**src/rtl/rv_pkg.sv**
```systemverilog
// Shared types and opcode constants for the multi-cycle core control sequencer.
package rv_pkg;

  typedef enum logic [2:0] {
    S_IDLE    = 3'd0,
    S_FETCH   = 3'd1,
    S_DECODE  = 3'd2,
    S_EXECUTE = 3'd3,
    S_MEM     = 3'd4,
    S_WB      = 3'd5,
    S_HALT    = 3'd6
  } ctrl_state_t;

  typedef enum logic [1:0] {
    PC_PLUS4  = 2'd0,
    PC_TARGET = 2'd1,
    PC_JALR   = 2'd2
  } pc_sel_t;

  typedef enum logic [1:0] {
    WB_ALU = 2'd0,
    WB_MEM = 2'd1,
    WB_PC4 = 2'd2
  } wb_sel_t;

  // instruction[6:2] major opcodes
  localparam logic [4:0] OPC_LOAD     = 5'b00000;
  localparam logic [4:0] OPC_MISC_MEM = 5'b00011;
  localparam logic [4:0] OPC_OP_IMM   = 5'b00100;
  localparam logic [4:0] OPC_AUIPC    = 5'b00101;
  localparam logic [4:0] OPC_STORE    = 5'b01000;
  localparam logic [4:0] OPC_OP       = 5'b01100;
  localparam logic [4:0] OPC_LUI      = 5'b01101;
  localparam logic [4:0] OPC_BRANCH   = 5'b11000;
  localparam logic [4:0] OPC_JALR     = 5'b11001;
  localparam logic [4:0] OPC_JAL      = 5'b11011;
  localparam logic [4:0] OPC_SYSTEM   = 5'b11100;

  // SYSTEM is deliberately absent: it halts without flagging illegal.
  function automatic logic opcode_legal(input logic [4:0] op);
    logic ok;
    ok = 1'b0;
    case (op)
      OPC_LOAD, OPC_MISC_MEM, OPC_OP_IMM, OPC_AUIPC, OPC_STORE,
      OPC_OP, OPC_LUI, OPC_BRANCH, OPC_JALR, OPC_JAL: ok = 1'b1;
      default: ok = 1'b0;
    endcase
    return ok;
  endfunction

endpackage

```
**src/rtl/core_sequencer.sv**
```systemverilog
// Multi-cycle control FSM: fetch/decode/execute/mem/write-back sequencing,
// PC and register-file strobes, illegal-opcode halt and retired-instruction count.
module core_sequencer
  import rv_pkg::*;
(
  input  logic        clk,
  input  logic        rst_n,
  input  logic [4:0]  opcode,
  input  logic        rd_we_dec,
  input  logic        branch_taken,
  input  logic        imem_ack,
  input  logic        dmem_ack,
  output logic        imem_req,
  output logic        ir_we,
  output logic        dmem_req,
  output logic        dmem_we,
  output logic        pc_we,
  output logic [1:0]  pc_sel,
  output logic        rf_we,
  output logic [1:0]  wb_sel,
  output logic        illegal,
  output logic        halted,
  output logic [31:0] instret,
  output logic [2:0]  state
);

  ctrl_state_t state_q, state_d;
  logic        illegal_q, illegal_d;
  logic [31:0] instret_q, instret_d;
  pc_sel_t     pc_sel_c;
  wb_sel_t     wb_sel_c;

  always_ff @(posedge clk) begin
    if (!rst_n) begin
      state_q   <= S_IDLE;
      illegal_q <= 1'b0;
      instret_q <= '0;
    end else begin
      state_q   <= state_d;
      illegal_q <= illegal_d;
      instret_q <= instret_d;
    end
  end

  always_comb begin
    state_d   = state_q;
    illegal_d = illegal_q;
    imem_req  = 1'b0;
    ir_we     = 1'b0;
    dmem_req  = 1'b0;
    dmem_we   = 1'b0;
    pc_we     = 1'b0;
    rf_we     = 1'b0;
    halted    = 1'b0;
    pc_sel_c  = PC_PLUS4;
    wb_sel_c  = WB_ALU;

    case (state_q)
      S_IDLE: state_d = S_FETCH;

      S_FETCH: begin
        imem_req = 1'b1;
        ir_we    = imem_ack;
        if (imem_ack) state_d = S_DECODE;
      end

      S_DECODE: begin
        if (opcode == OPC_SYSTEM) begin
          state_d = S_HALT;
        end else if (!opcode_legal(opcode)) begin
          state_d   = S_HALT;
          illegal_d = 1'b1;
        end else begin
          state_d = S_EXECUTE;
        end
      end

      S_EXECUTE: begin
        case (opcode)
          OPC_LOAD, OPC_STORE: state_d = S_MEM;
          OPC_BRANCH: begin
            pc_we    = 1'b1;
            pc_sel_c = branch_taken ? PC_TARGET : PC_PLUS4;
            state_d  = S_FETCH;
          end
          OPC_MISC_MEM: begin
            pc_we   = 1'b1;
            state_d = S_FETCH;
          end
          default: state_d = S_WB;
        endcase
      end

      S_MEM: begin
        dmem_req = 1'b1;
        dmem_we  = (opcode == OPC_STORE);
        if (dmem_ack) begin
          if (opcode == OPC_STORE) begin
            pc_we   = 1'b1;
            state_d = S_FETCH;
          end else begin
            state_d = S_WB;
          end
        end
      end

      S_WB: begin
        rf_we   = rd_we_dec;
        pc_we   = 1'b1;
        state_d = S_FETCH;
        if (opcode == OPC_LOAD) wb_sel_c = WB_MEM;
        else if (opcode == OPC_JAL || opcode == OPC_JALR) wb_sel_c = WB_PC4;
        if (opcode == OPC_JAL) pc_sel_c = PC_TARGET;
        else if (opcode == OPC_JALR) pc_sel_c = PC_JALR;
      end

      S_HALT: halted = 1'b1;

      default: state_d = S_IDLE;
    endcase

    // pc_we is never asserted in HALT, so the count freezes there.
    instret_d = instret_q + {31'd0, pc_we};
  end

  assign pc_sel  = pc_sel_c;
  assign wb_sel  = wb_sel_c;
  assign illegal = illegal_q;
  assign instret = instret_q;
  assign state   = state_q;

endmodule

```
**config.mk**
```make
export PLATFORM = asap7
export DESIGN_NAME = core_sequencer
export DESIGN_NICKNAME = d
export VERILOG_FILES = /design/src/rtl/rv_pkg.sv /design/src/rtl/core_sequencer.sv
export SDC_FILE = /design/constraint.sdc
export NUM_CORES = 1
export LEC_CHECK = 0
export BUFFER_PORTS_ARGS = -buffer_cell BUFx2_ASAP7_75t_R
export CAP_MARGIN = 10
export CORE_MARGIN = 1
export CORE_UTILIZATION = 41
export CORNER = TC
export CTS_BUF_LIST = BUFx2_ASAP7_75t_R
export CTS_CLUSTER_SIZE = 20
export DETAILED_ROUTE_END_ITERATION = 10
export SKIP_LAST_GASP = 1
export SLEW_MARGIN = 0
export SYNTH_ARGS = -nofsm -noshare
export SYNTH_HDL_FRONTEND = slang
export SYNTH_SLANG_ARGS = --single-unit
export TNS_END_PERCENT = 100
```
**constraint.sdc**
```tcl
# times in ps, capacitances in fF
create_clock -name clk -period 430 [get_ports clk]
set_input_delay 86 -clock clk [delete_from_list [all_inputs] [get_ports clk]]
set_output_delay 86 -clock clk [all_outputs]
set_load 1 [all_outputs]
```
==> metrics.log, run 1 <==
INFO  metric grt_residual_overflow = 0
INFO  metric routed_wl_per_cell = around 1.8 um
INFO  metric worstPathRequired = between 300 and 400 ps
INFO  metric htreeDepth = 2
INFO  metric clock-root-buffer = BUFx2
INFO  metric wl_m3 = about 360 um
INFO  metric synth.distinct_cells = 28
INFO  metric leading_cell_type_in_the_layout_fill_and_taps_excluded = BUFx2
INFO  metric clock_latency = around 52 ps
INFO  metric power_switching_share = roughly 27%
INFO  metric largest_area_contributor_in_the_synthesized_netlist = DFFHQNx1
INFO  metric finalCriticalPeriod = between 300 and 400 ps
INFO  metric worst_setup_path_startpoint = state[2]
INFO  metric cts_buffer_depth = 2
INFO  metric vias_per_cell = 6.93
INFO  metric n_antenna_cell = 0
INFO  metric synthXorXnorAreaFrac = 0.442%
INFO  metric layout-drive-gt1-share = a little under a third
INFO  metric final-seq-area = about 10 um2
INFO  metric ctsResizeCount = 0
INFO  metric die_width = 11.4 um
INFO  metric synth_top_cells_by_area = DFFHQNx1 29%, NOR3x1 9.7%, OAI21x1 7.7%, OR5x1 7.7%, OR3x1 7.0%
INFO  metric syn_nets = around 310
INFO  metric rsz0062_at_grt = no
INFO  metric fmax = around 2600 MHz
INFO  metric drt_first_pass_iters = 3
INFO  metric netlist_area = 36.3 um2
INFO  metric rr_worst_depth = 6
INFO  metric grt_max_degree = 25
INFO  metric cts.hold.buffers_added = 0
INFO  metric reg2reg_slack = between 80 and 90 ps
INFO  metric dp_hpwl = ~560 um
INFO  metric synth_seq_cells = 36
INFO  metric syn_avg_cell_area = 0.120 um2
INFO  metric synth_to_layout_area_growth = 14.4%
INFO  metric timing.clock.skew = 5.08 ps
INFO  metric synth_sequential_area_ratio = 29.0%
INFO  metric synth_top_area_share = slightly below 30%
INFO  metric seq_power_share = 58.6%
INFO  metric multi_input_comb_area = 21.8 um2
INFO  metric fin_util = between 40% and 50%
INFO  metric setup_total_negative_slack = 0 ps
INFO  metric grt_usage = under 10%
INFO  metric status = finished clean
INFO  metric finalSetupViolations = 0
INFO  metric die_y = roughly 11 um
INFO  metric worst_r2r_endpoint = instret[28]
INFO  metric crit_type = reg2out
INFO  metric fp-row-count = 34
INFO  metric synth-compound-area-share = approximately 18%
INFO  metric p_int = roughly 0.00013 W
INFO  metric layout_common_cells = 64 x BUFx2, 44 x INVx1, 36 x DFFHQNx1
INFO  metric wl = between 700 and 800 um
INFO  metric worst_setup_hold_path_clk_slew = ~33 ps
INFO  metric grt_pass1_vias = between 2000 and 3000
INFO  metric routed-via-count = between 2000 and 3000
INFO  metric cts_sink_count = 36
INFO  metric grt_pass1_wl = ~1300 um
INFO  metric timing.final.crit_share = roughly nine tenths
INFO  metric clock_power_share = between 20 and 30%
INFO  metric worst_setup_path_start_kind = flop
INFO  metric power.ir.vdd_worst = roughly 1100 uV
INFO  metric hold_path.class = reg2reg
INFO  metric detailedRoute.firstIterationViolations = 55
INFO  metric io_pins = 58
INFO  metric setup.worst_path.end = pc_we
INFO  metric initial_utilization = 42.3%
INFO  metric critPathMaxFanout = 9
INFO  metric synth_comb_area_leader = simple AND/OR/NAND/NOR gates
INFO  metric post_synth_fa_ha_maj_area_fraction = 0%
INFO  metric tritoncts.num_buffers = 5
INFO  metric hold_viol = 0
INFO  metric measured_slew_at_the_worst_slew_check_pin = 164 ps
INFO  metric drcViolationCount = 0
INFO  metric max_cap_viol_count = 0
INFO  metric wl_m4 = a little under 60 um
INFO  metric portBuffers = 57
INFO  metric cp.arrival = 297 ps
INFO  metric power.net_switching = between 0.00004 and 0.00005 W
INFO  metric cts_tree = done
INFO  metric powerDensity = around 4200 mW/mm2
INFO  metric netlist_instances = 301
INFO  metric timing.critical_path.to_type = primary output
INFO  metric wl_m2 = 316 um
INFO  metric design.final.nets = between 300 and 400
INFO  metric gp_congestion = approximately 0.54
INFO  metric floorplan_die_area = 130 um2
INFO  metric drt.antenna.violating_nets = 0
INFO  metric synth.yosys.warnings = 1
INFO  metric simple_logic_cell_fraction_of_the_synthesized_area = 42.2%
INFO  metric core-area = around 86 um2
INFO  metric layout.filler_cells = ~480
INFO  metric power_leakage = about 36 nW
INFO  metric cts_setup_buffers = 0
INFO  metric final_number_of_max_transition_violations = 0
INFO  metric r2r-start = state[2]
INFO  metric p_comb_share = 12.6%
INFO  metric timing.slew.headroom = 48.9%
==> cell type report <==
class / instances / share of cell area, %
inverters: 45 / 4.78
repair buffers: 62 / 11.2
well taps: 68 / 4.78
multi-input cells: 197 / 52.6
flip-flops and latches: 36 / 25.3
clock inverters: 1 / 0.141
clock buffers: 7 / 1.23
==> synth_stat cells <==
library cell,n
INVx1,44
DFFHQNx1,36
OR3x1,29
OAI21x1,24
OR5x1,24
NOR3x1,22
AND3x1,17
NAND2x1,16
OR4x1,16
BUFx2,15
OR2x2,9
AND2x2,8
OA211x2,6
OA21x2,6
BUFx4f,4
OA31x2,4
AO21x1,3
AOI21x1,3
BUFx3,3
NOR2x1,3
AO32x1,2
AOI211x1,1
AOI221x1,1
AOI22x1,1
BUFx6f,1
INVx2,1
NAND3x1,1
XNOR2x2,1
==> flip-flops by register name (all words and copies together), names as in the netlist <==
name	cells
instret	32
state	3
illegal	1
==> worst min-delay path by stage <==
stage               endpoint  cells past startpoint    start
floorplan            illegal                      1  illegal
global placement     illegal                      1  illegal
detailed placement   illegal                      1  illegal
CTS                  illegal                      1  illegal
global route         illegal                      1  illegal
finish               illegal                      1  illegal
==> per-stage QoR <==
step                      setup WS [ps]  instances  hold slack, ps  total power (W)  area, um2
after global routing               34.4        416            56.4         0.000178       41.5
after global placement             40.5        408            53.4         0.000128       40.9
final                              46.6        416            53.3         0.000173       41.5
after CTS                          45.0        416            53.6         0.000174       41.5
after detailed placement           36.9        408            54.1         0.000128       40.9
after floorplan                    58.7        301            51.9         0.000123       36.3
==> metal layers <==
layer / vias up / part of all wire [%] / track usage, %
M1: 1168 / - / -
M6: 0 / 0 / 0
M3: 126 / 48 / 13.8
M7: - / 0 / 0
M5: 0 / 2.3 / 1.71
M4: 24 / 7.8 / 2.74
M2: 1564 / 42 / 16.3
==> critical path, stage by stage, from the launching register on <==
cell	delay, ps
DFFHQNx1	84
INVx1	45
OR4x1	43
OA211x2	39
INVx1	14
BUFx2	20
==> cell families (layout without fill, tap and decap cells) <==
logic type / after synthesis / after routing
XOR/XNOR: 1 / 1
AO/OA/AOI/OAI: 51 / 51
flip-flops: 36 / 36
AND/OR/NAND/NOR: 145 / 145
buffers and inverters: 68 / 115
==> power groups by stage <==
stage / combinational, W / sequential [W] / clock (W)
finish: 0.0000219 / 0.000102 / 0.0000498
global route: 0.0000230 / 0.000102 / 0.0000534
CTS: 0.0000220 / 0.000102 / 0.0000507
detailed placement: 0.0000220 / 0.000106 / 0
global placement: 0.0000219 / 0.000106 / 0
floorplan: 0.0000188 / 0.000104 / 0
Note: power is estimated with default switching activity, not from simulation.
==> inputs of run 2 (changes only) <==
--- a/config.mk
+++ b/config.mk
@@ -13,9 +13,9 @@
 export CTS_BUF_LIST = BUFx2_ASAP7_75t_R
 export CTS_CLUSTER_SIZE = 20
 export DETAILED_ROUTE_END_ITERATION = 10
+export PLACE_DENSITY = 0.76
 export SKIP_LAST_GASP = 1
 export SLEW_MARGIN = 0
 export SYNTH_ARGS = -nofsm -noshare
 export SYNTH_HDL_FRONTEND = slang
 export SYNTH_SLANG_ARGS = --single-unit
-export TNS_END_PERCENT = 100
==> metrics.log, run 2 (same netlist as run 1, synthesis figures left out) <==
INFO  metric worst_setup_path_start_kind = flop
INFO  metric critPathMaxFanout = 9 (unchanged)
INFO  metric core-area = 85.8 um2 (unchanged)
INFO  metric cts.hold.buffers_added = 0 (unchanged)
INFO  metric crit_type = reg2out
INFO  metric initial_utilization = 42.3% (unchanged)
INFO  metric leading_cell_type_in_the_layout_fill_and_taps_excluded = BUFx2
INFO  metric clock-root-buffer = BUFx2
INFO  metric tritoncts.num_buffers = 5 (unchanged)
INFO  metric max_cap_viol_count = 0 (unchanged)
INFO  metric place_inst = 407 (-0.25%)
INFO  metric dp_hpwl = 551 um (-1.7%)
INFO  metric grt_residual_overflow = 0 (unchanged)
INFO  metric portBuffers = 57 (unchanged)
INFO  metric detailedRoute.firstIterationViolations = 63 (+15%)
INFO  metric wl = 749 um (-0.79%)
INFO  metric drcViolationCount = 0 (unchanged)
INFO  metric finalSetupViolations = 0 (unchanged)
INFO  metric grt_pass1_wl = 1250 um (-1.5%)
INFO  metric layout_common_cells = 62 x BUFx2, 44 x INVx1, 36 x DFFHQNx1
INFO  metric worst_setup_hold_path_clk_slew = 33 ps (about the same)
INFO  metric routed_wl_per_cell = 1.81 um (-0.32%)
INFO  metric cp.arrival = 297 ps (about the same)
INFO  metric clock_latency = 53 ps (about the same)
INFO  metric fin_util = 48.2% (-0.20 points)
INFO  metric worstPathRequired = 344 ps (about the same)
INFO  metric routed-via-count = 2913 (+1.1%)
INFO  metric largest_register_ffs = 32 (unchanged)
INFO  metric power.ir.vdd_worst = 1370 uV (+28%)
INFO  metric layout.filler_cells = 461 (-3.6%)
INFO  metric cts_tree = done
INFO  metric rsz0062_at_grt = no
INFO  metric wl_m3 = 357 um (-1.7%)
INFO  metric timing.clock.skew = 4.87 ps (-0.211 ps)
INFO  metric die_y = 11.4 um (unchanged)
INFO  metric route.top_layer_used = M5
INFO  metric powerDensity = 4100 mW/mm2 (-1.8%)
INFO  metric setup_total_negative_slack = 0 ps (unchanged)
INFO  metric hold_path.class = reg2reg
INFO  metric grt_usage = 6.99% (-0.10 points)
INFO  metric synth_to_layout_area_growth = 14.0%
INFO  metric floorplan_die_area = 130 um2 (unchanged)
INFO  metric cts_setup_buffers = 0 (unchanged)
INFO  metric ctsResizeCount = 0 (unchanged)
INFO  metric holdWs = 53.2 ps (-0.0215 ps)
INFO  metric final_number_of_max_transition_violations = 0 (unchanged)
INFO  metric layout-drive-gt1-share = 29.8% (-0.40 points)
INFO  metric timing.final.crit_share = 89.2% (about the same)
INFO  metric n_antenna_cell = 0 (unchanged)
INFO  metric grt_pass1_vias = 2809 (+3.3%)
INFO  metric fp-row-count = 34 (unchanged)
INFO  metric cts_sink_count = 36 (unchanged)
INFO  metric wl_m2 = 300 um (-5.1%)
INFO  metric hold_viol = 0 (unchanged)
INFO  metric grt_max_degree = 42 (+68%)
INFO  metric status = finished clean
INFO  metric measured_slew_at_the_worst_slew_check_pin = 163 ps (-0.513 ps)
INFO  metric timing.slew.headroom = 49.0% (+0.16 points)
INFO  metric final_design_area_no_fill = 41.3 um2 (-0.42%)
INFO  metric placement_stage_cell_area = 40.8 um2 (-0.21%)
INFO  metric drt_first_pass_iters = 3 (unchanged)
INFO  metric finalCriticalPeriod = 383 ps (+0.0676 ps)
INFO  metric wl_m4 = 71 um (+20%)
INFO  metric multi_input_comb_area = 21.8 um2 (unchanged)
INFO  metric power_leakage = 35.7 nW (-0.80%)
INFO  metric drt.antenna.violating_nets = 0 (unchanged)
INFO  metric fmax = 2610 MHz (about the same)
INFO  metric stdcell_count = 414 (-0.48%)
INFO  metric cts_buffer_depth = 2 (unchanged)
INFO  metric vias_per_cell = 7.04 (+1.6%)
INFO  metric htreeDepth = 2 (unchanged)
INFO  metric io_pins = 58 (unchanged)
INFO  metric timing.critical_path.to_type = primary output
INFO  metric design.final.nets = 357 (-0.28%)
INFO  metric gp_congestion = 0.554 (+2.1%)
INFO  metric final-seq-area = 10.5 um2 (unchanged)
INFO  metric die_width = 11.4 um (unchanged)
[run 2: cell type report]
type | instances | share of cell area, %
tap | 68 | 4.80
inverter | 45 | 4.80
sequential | 36 | 25.4
timing repair buffer | 61 | 11.0
multi-input combinational | 197 | 52.8
clock inverter | 2 | 0.282
clock buffer | 5 | 0.882
[run 2: critical path: stages (launching register included)]
cell      delay (ps)
DFFHQNx1          82
INVx1             48
AND3x1            42
AO32x1            27
AND3x1            25
BUFx2             19
[run 2: stage by stage]
stage	total power (W)	setup slack [ps]
after global placement	0.000128	44.0
after floorplan	0.000123	58.7
final	0.000169	46.5
after global routing	0.000174	33.6
after detailed placement	0.000128	41.3
after CTS	0.000170	45.7
[run 2: path summary, 6_finish.rpt]
path / depth (start not counted) / slack, ps / endpoint / startpoint
min reg2reg: 1 / 53 / illegal / illegal
max: 5 / 47 / pc_sel[0] / state[2]
max reg2reg: 6 / 84 / instret[26] / state[2]
min: 1 / 53 / illegal / illegal
[run 2: per-layer routing]
metal	global-route usage [%]	up-vias
M1	-	1165
M2	15.3	1568
M3	13.7	153
M4	3.49	27
M5	1.62	0
M6	0	0
M7	0	-
[run 2: power by group]
group          internal, W  total (W)  switching [W]  leakage (nW)
combinational   0.00000901  0.0000218      0.0000127          27.3
sequential       0.0000996   0.000101     0.00000185          7.89
clock            0.0000131  0.0000460      0.0000329         0.443
==> inputs of run 3 (changes only) <==
--- a/config.mk
+++ b/config.mk
@@ -8,12 +8,12 @@
 export BUFFER_PORTS_ARGS = -buffer_cell BUFx2_ASAP7_75t_R
 export CAP_MARGIN = 10
 export CORE_MARGIN = 1
-export CORE_UTILIZATION = 41
+export CORE_UTILIZATION = 40
 export CORNER = TC
 export CTS_BUF_LIST = BUFx2_ASAP7_75t_R
 export CTS_CLUSTER_SIZE = 20
 export DETAILED_ROUTE_END_ITERATION = 10
-export PLACE_DENSITY = 0.76
+export PLACE_DENSITY = 0.75
 export SKIP_LAST_GASP = 1
 export SLEW_MARGIN = 0
 export SYNTH_ARGS = -nofsm -noshare
==> metrics.log, run 3 (same netlist as run 1, synthesis figures left out) <==
INFO  metric detailedRoute.firstIterationViolations = 60 (-4.8%)
INFO  metric final_design_area_no_fill = 41.5 um2 (+0.32%)
INFO  metric power.ir.vdd_worst = 1370 uV (-0.53%)
INFO  metric initial_utilization = 41.8% (-0.48 points)
INFO  metric worstPathRequired = 344 ps (about the same)
INFO  metric setup_total_negative_slack = 0 ps (unchanged)
INFO  metric wl_m3 = 354 um (-0.84%)
INFO  metric gp_congestion = 0.543 (-2.0%)
INFO  metric core-area = 86.8 um2 (+1.2%)
INFO  metric wl_m2 = 286 um (-4.7%)
INFO  metric wl = 740 um (-1.2%)
INFO  metric routed-via-count = 2896 (-0.58%)
INFO  metric synth_to_layout_area_growth = 14.3%
INFO  metric worst_setup_path_start_kind = flop
INFO  metric crit_buf_inv = 3 (+1)
INFO  metric cp.arrival = 302 ps (+4 ps)
INFO  metric cp_common_cell = INVx1
INFO  metric finalCriticalPeriod = 388 ps (+4.49 ps)
INFO  metric leading_cell_type_in_the_layout_fill_and_taps_excluded = BUFx2
INFO  metric crit_type = reg2out
INFO  metric status = finished clean
INFO  metric io_pins = 58 (unchanged)
INFO  metric clock-root-buffer = BUFx2
INFO  metric tritoncts.num_buffers = 5 (unchanged)
INFO  metric rsz0062_at_grt = no
INFO  metric grt_max_degree = 40 (-4.8%)
INFO  metric ctsResizeCount = 0 (unchanged)
INFO  metric finalSetupViolations = 0 (unchanged)
INFO  metric cts.hold.buffers_added = 0 (unchanged)
INFO  metric hold_path.class = reg2reg
INFO  metric htreeDepth = 2 (unchanged)
INFO  metric critPathMaxFanout = 9 (unchanged)
INFO  metric design.final.nets = 357 (unchanged)
INFO  metric dp_hpwl = 558 um (+1.3%)
INFO  metric timing.final.crit_share = 90.2% (+1.0 points)
INFO  metric layout_common_cells = 62 x BUFx2, 44 x INVx1, 36 x DFFHQNx1
INFO  metric cts_setup_buffers = 0 (unchanged)
INFO  metric power_leakage = 35.9 nW (+0.78%)
INFO  metric hold_viol = 0 (unchanged)
INFO  metric drt.antenna.violating_nets = 0 (unchanged)
INFO  metric cpPeakStageDelay = 84 ps (+2 ps)
INFO  metric die_width = 11.5 um (+1.0%)
INFO  metric vias_per_cell = 6.98 (-0.82%)
INFO  metric placement_stage_cell_area = 40.9 um2 (+0.14%)
INFO  metric cts_sink_count = 36 (unchanged)
INFO  metric worst_setup_hold_path_clk_slew = 35 ps (+3 ps)
INFO  metric drcViolationCount = 0 (unchanged)
INFO  metric grt_residual_overflow = 0 (unchanged)
INFO  metric grt_pass1_wl = 1220 um (-2.2%)
INFO  metric path_cells = INVx1 > OR4x1 > OA211x2 > INVx1 > BUFx2
INFO  metric die_y = 11.5 um (+1.0%)
INFO  metric wl_m4 = 80 um (+13%)
INFO  metric cts_tree = done
INFO  metric cts_buffer_depth = 2 (unchanged)
INFO  metric max_cap_viol_count = 0 (unchanged)
INFO  metric drt_first_pass_iters = 3 (unchanged)
INFO  metric powerDensity = 4140 mW/mm2 (+1.1%)
INFO  metric layout-drive-gt1-share = 30.0% (+0.20 points)
INFO  metric fmax = 2580 MHz (-1.2%)
INFO  metric timing.clock.skew = 5.15 ps (+0.285 ps)
INFO  metric fp-row-count = 34 (unchanged)
INFO  metric grt_pass1_vias = 2758 (-1.8%)
INFO  metric measured_slew_at_the_worst_slew_check_pin = 156 ps (-7.16 ps)
INFO  metric layout.filler_cells = 489 (+6.1%)
INFO  metric timing.critical_path.to_type = primary output
INFO  metric grt_usage = 6.77% (-0.22 points)
INFO  metric routed_wl_per_cell = 1.78 um (-1.4%)
INFO  metric portBuffers = 57 (unchanged)
INFO  metric fin_util = 47.8% (-0.40 points)
INFO  metric crit_slowest_cell = DFFHQNx1
INFO  metric clock_latency = 54 ps (about the same)
INFO  metric final_number_of_max_transition_violations = 0 (unchanged)
INFO  metric n_antenna_cell = 0 (unchanged)
INFO  metric floorplan_die_area = 133 um2 (+2.1%)
INFO  metric path_delay_family = flip-flops
INFO  metric largest_register_ffs = 32 (unchanged)
INFO  metric timing.slew.headroom = 51.3% (+2.2 points)
==> run 3: cell types whose count changed in the layout (fill, tap and decap cells not counted), sizes merged <==
cell,change
INV,+1
==> run 3: worst register-to-register path, stage delays in order, from the launching register on <==
cell and delay, ps:
DFFHQNx1 84, INVx1 46, OR4x1 44, OA211x2 40, BUFx6f 36, OR5x1 79, OAI21x1 10
==> run 3: report_power, final <==
| group | internal [W] | switching [W] | total, W |
|---|---|---|---|
| Clock | 0.0000140 | 0.0000344 | 0.0000484 |
| Sequential | 0.0000996 | 0.00000188 | 0.000101 |
| Combinational | 0.00000907 | 0.0000128 | 0.0000219 |
| Total | 0.000123 | 0.0000491 | 0.000172 |
==> run 3: area by class of cell <==
class	count	area [um2]	area share, %
sequential	36	10.5	25.3
inverter	45	1.98	4.78
multi-input combinational	197	21.8	52.6
clock buffer	5	0.365	0.879
tap	68	1.98	4.78
timing repair buffer	61	4.62	11.2
clock inverter	3	0.190	0.457
==> run 3: metal layers <==
metal | up-vias | track usage (%) | part of all wire (%)
M7 | - | 0 | 0
M6 | 0 | 0 | 0
M5 | 0 | 1.89 | 2.6
M4 | 28 | 2.99 | 11
M3 | 155 | 13.2 | 48
M2 | 1547 | 15.0 | 39
M1 | 1166 | - | -
==> run 3: path summary, 6_finish.rpt <==
kind | start | end | slack (ps) | cells past startpoint
hold reg to reg | illegal | illegal | 54 | 1
setup reg to reg | state[2] | instret[12] | 76 | 6
hold / removal | illegal | illegal | 54 | 1
setup / recovery | state[2] | pc_we | 42 | 5
==> run 3: metrics by stage <==
stage               setup WS [ps]  hold WS [ps]  instances  power (W)
floorplan                    58.7          51.9        301   0.000123
global placement             45.6          53.3        407   0.000128
detailed placement           42.7          54.0        407   0.000128
CTS                          39.7          53.8        415   0.000173
global route                 30.0          54.7        415   0.000177
finish                       42.0          53.7        415   0.000172
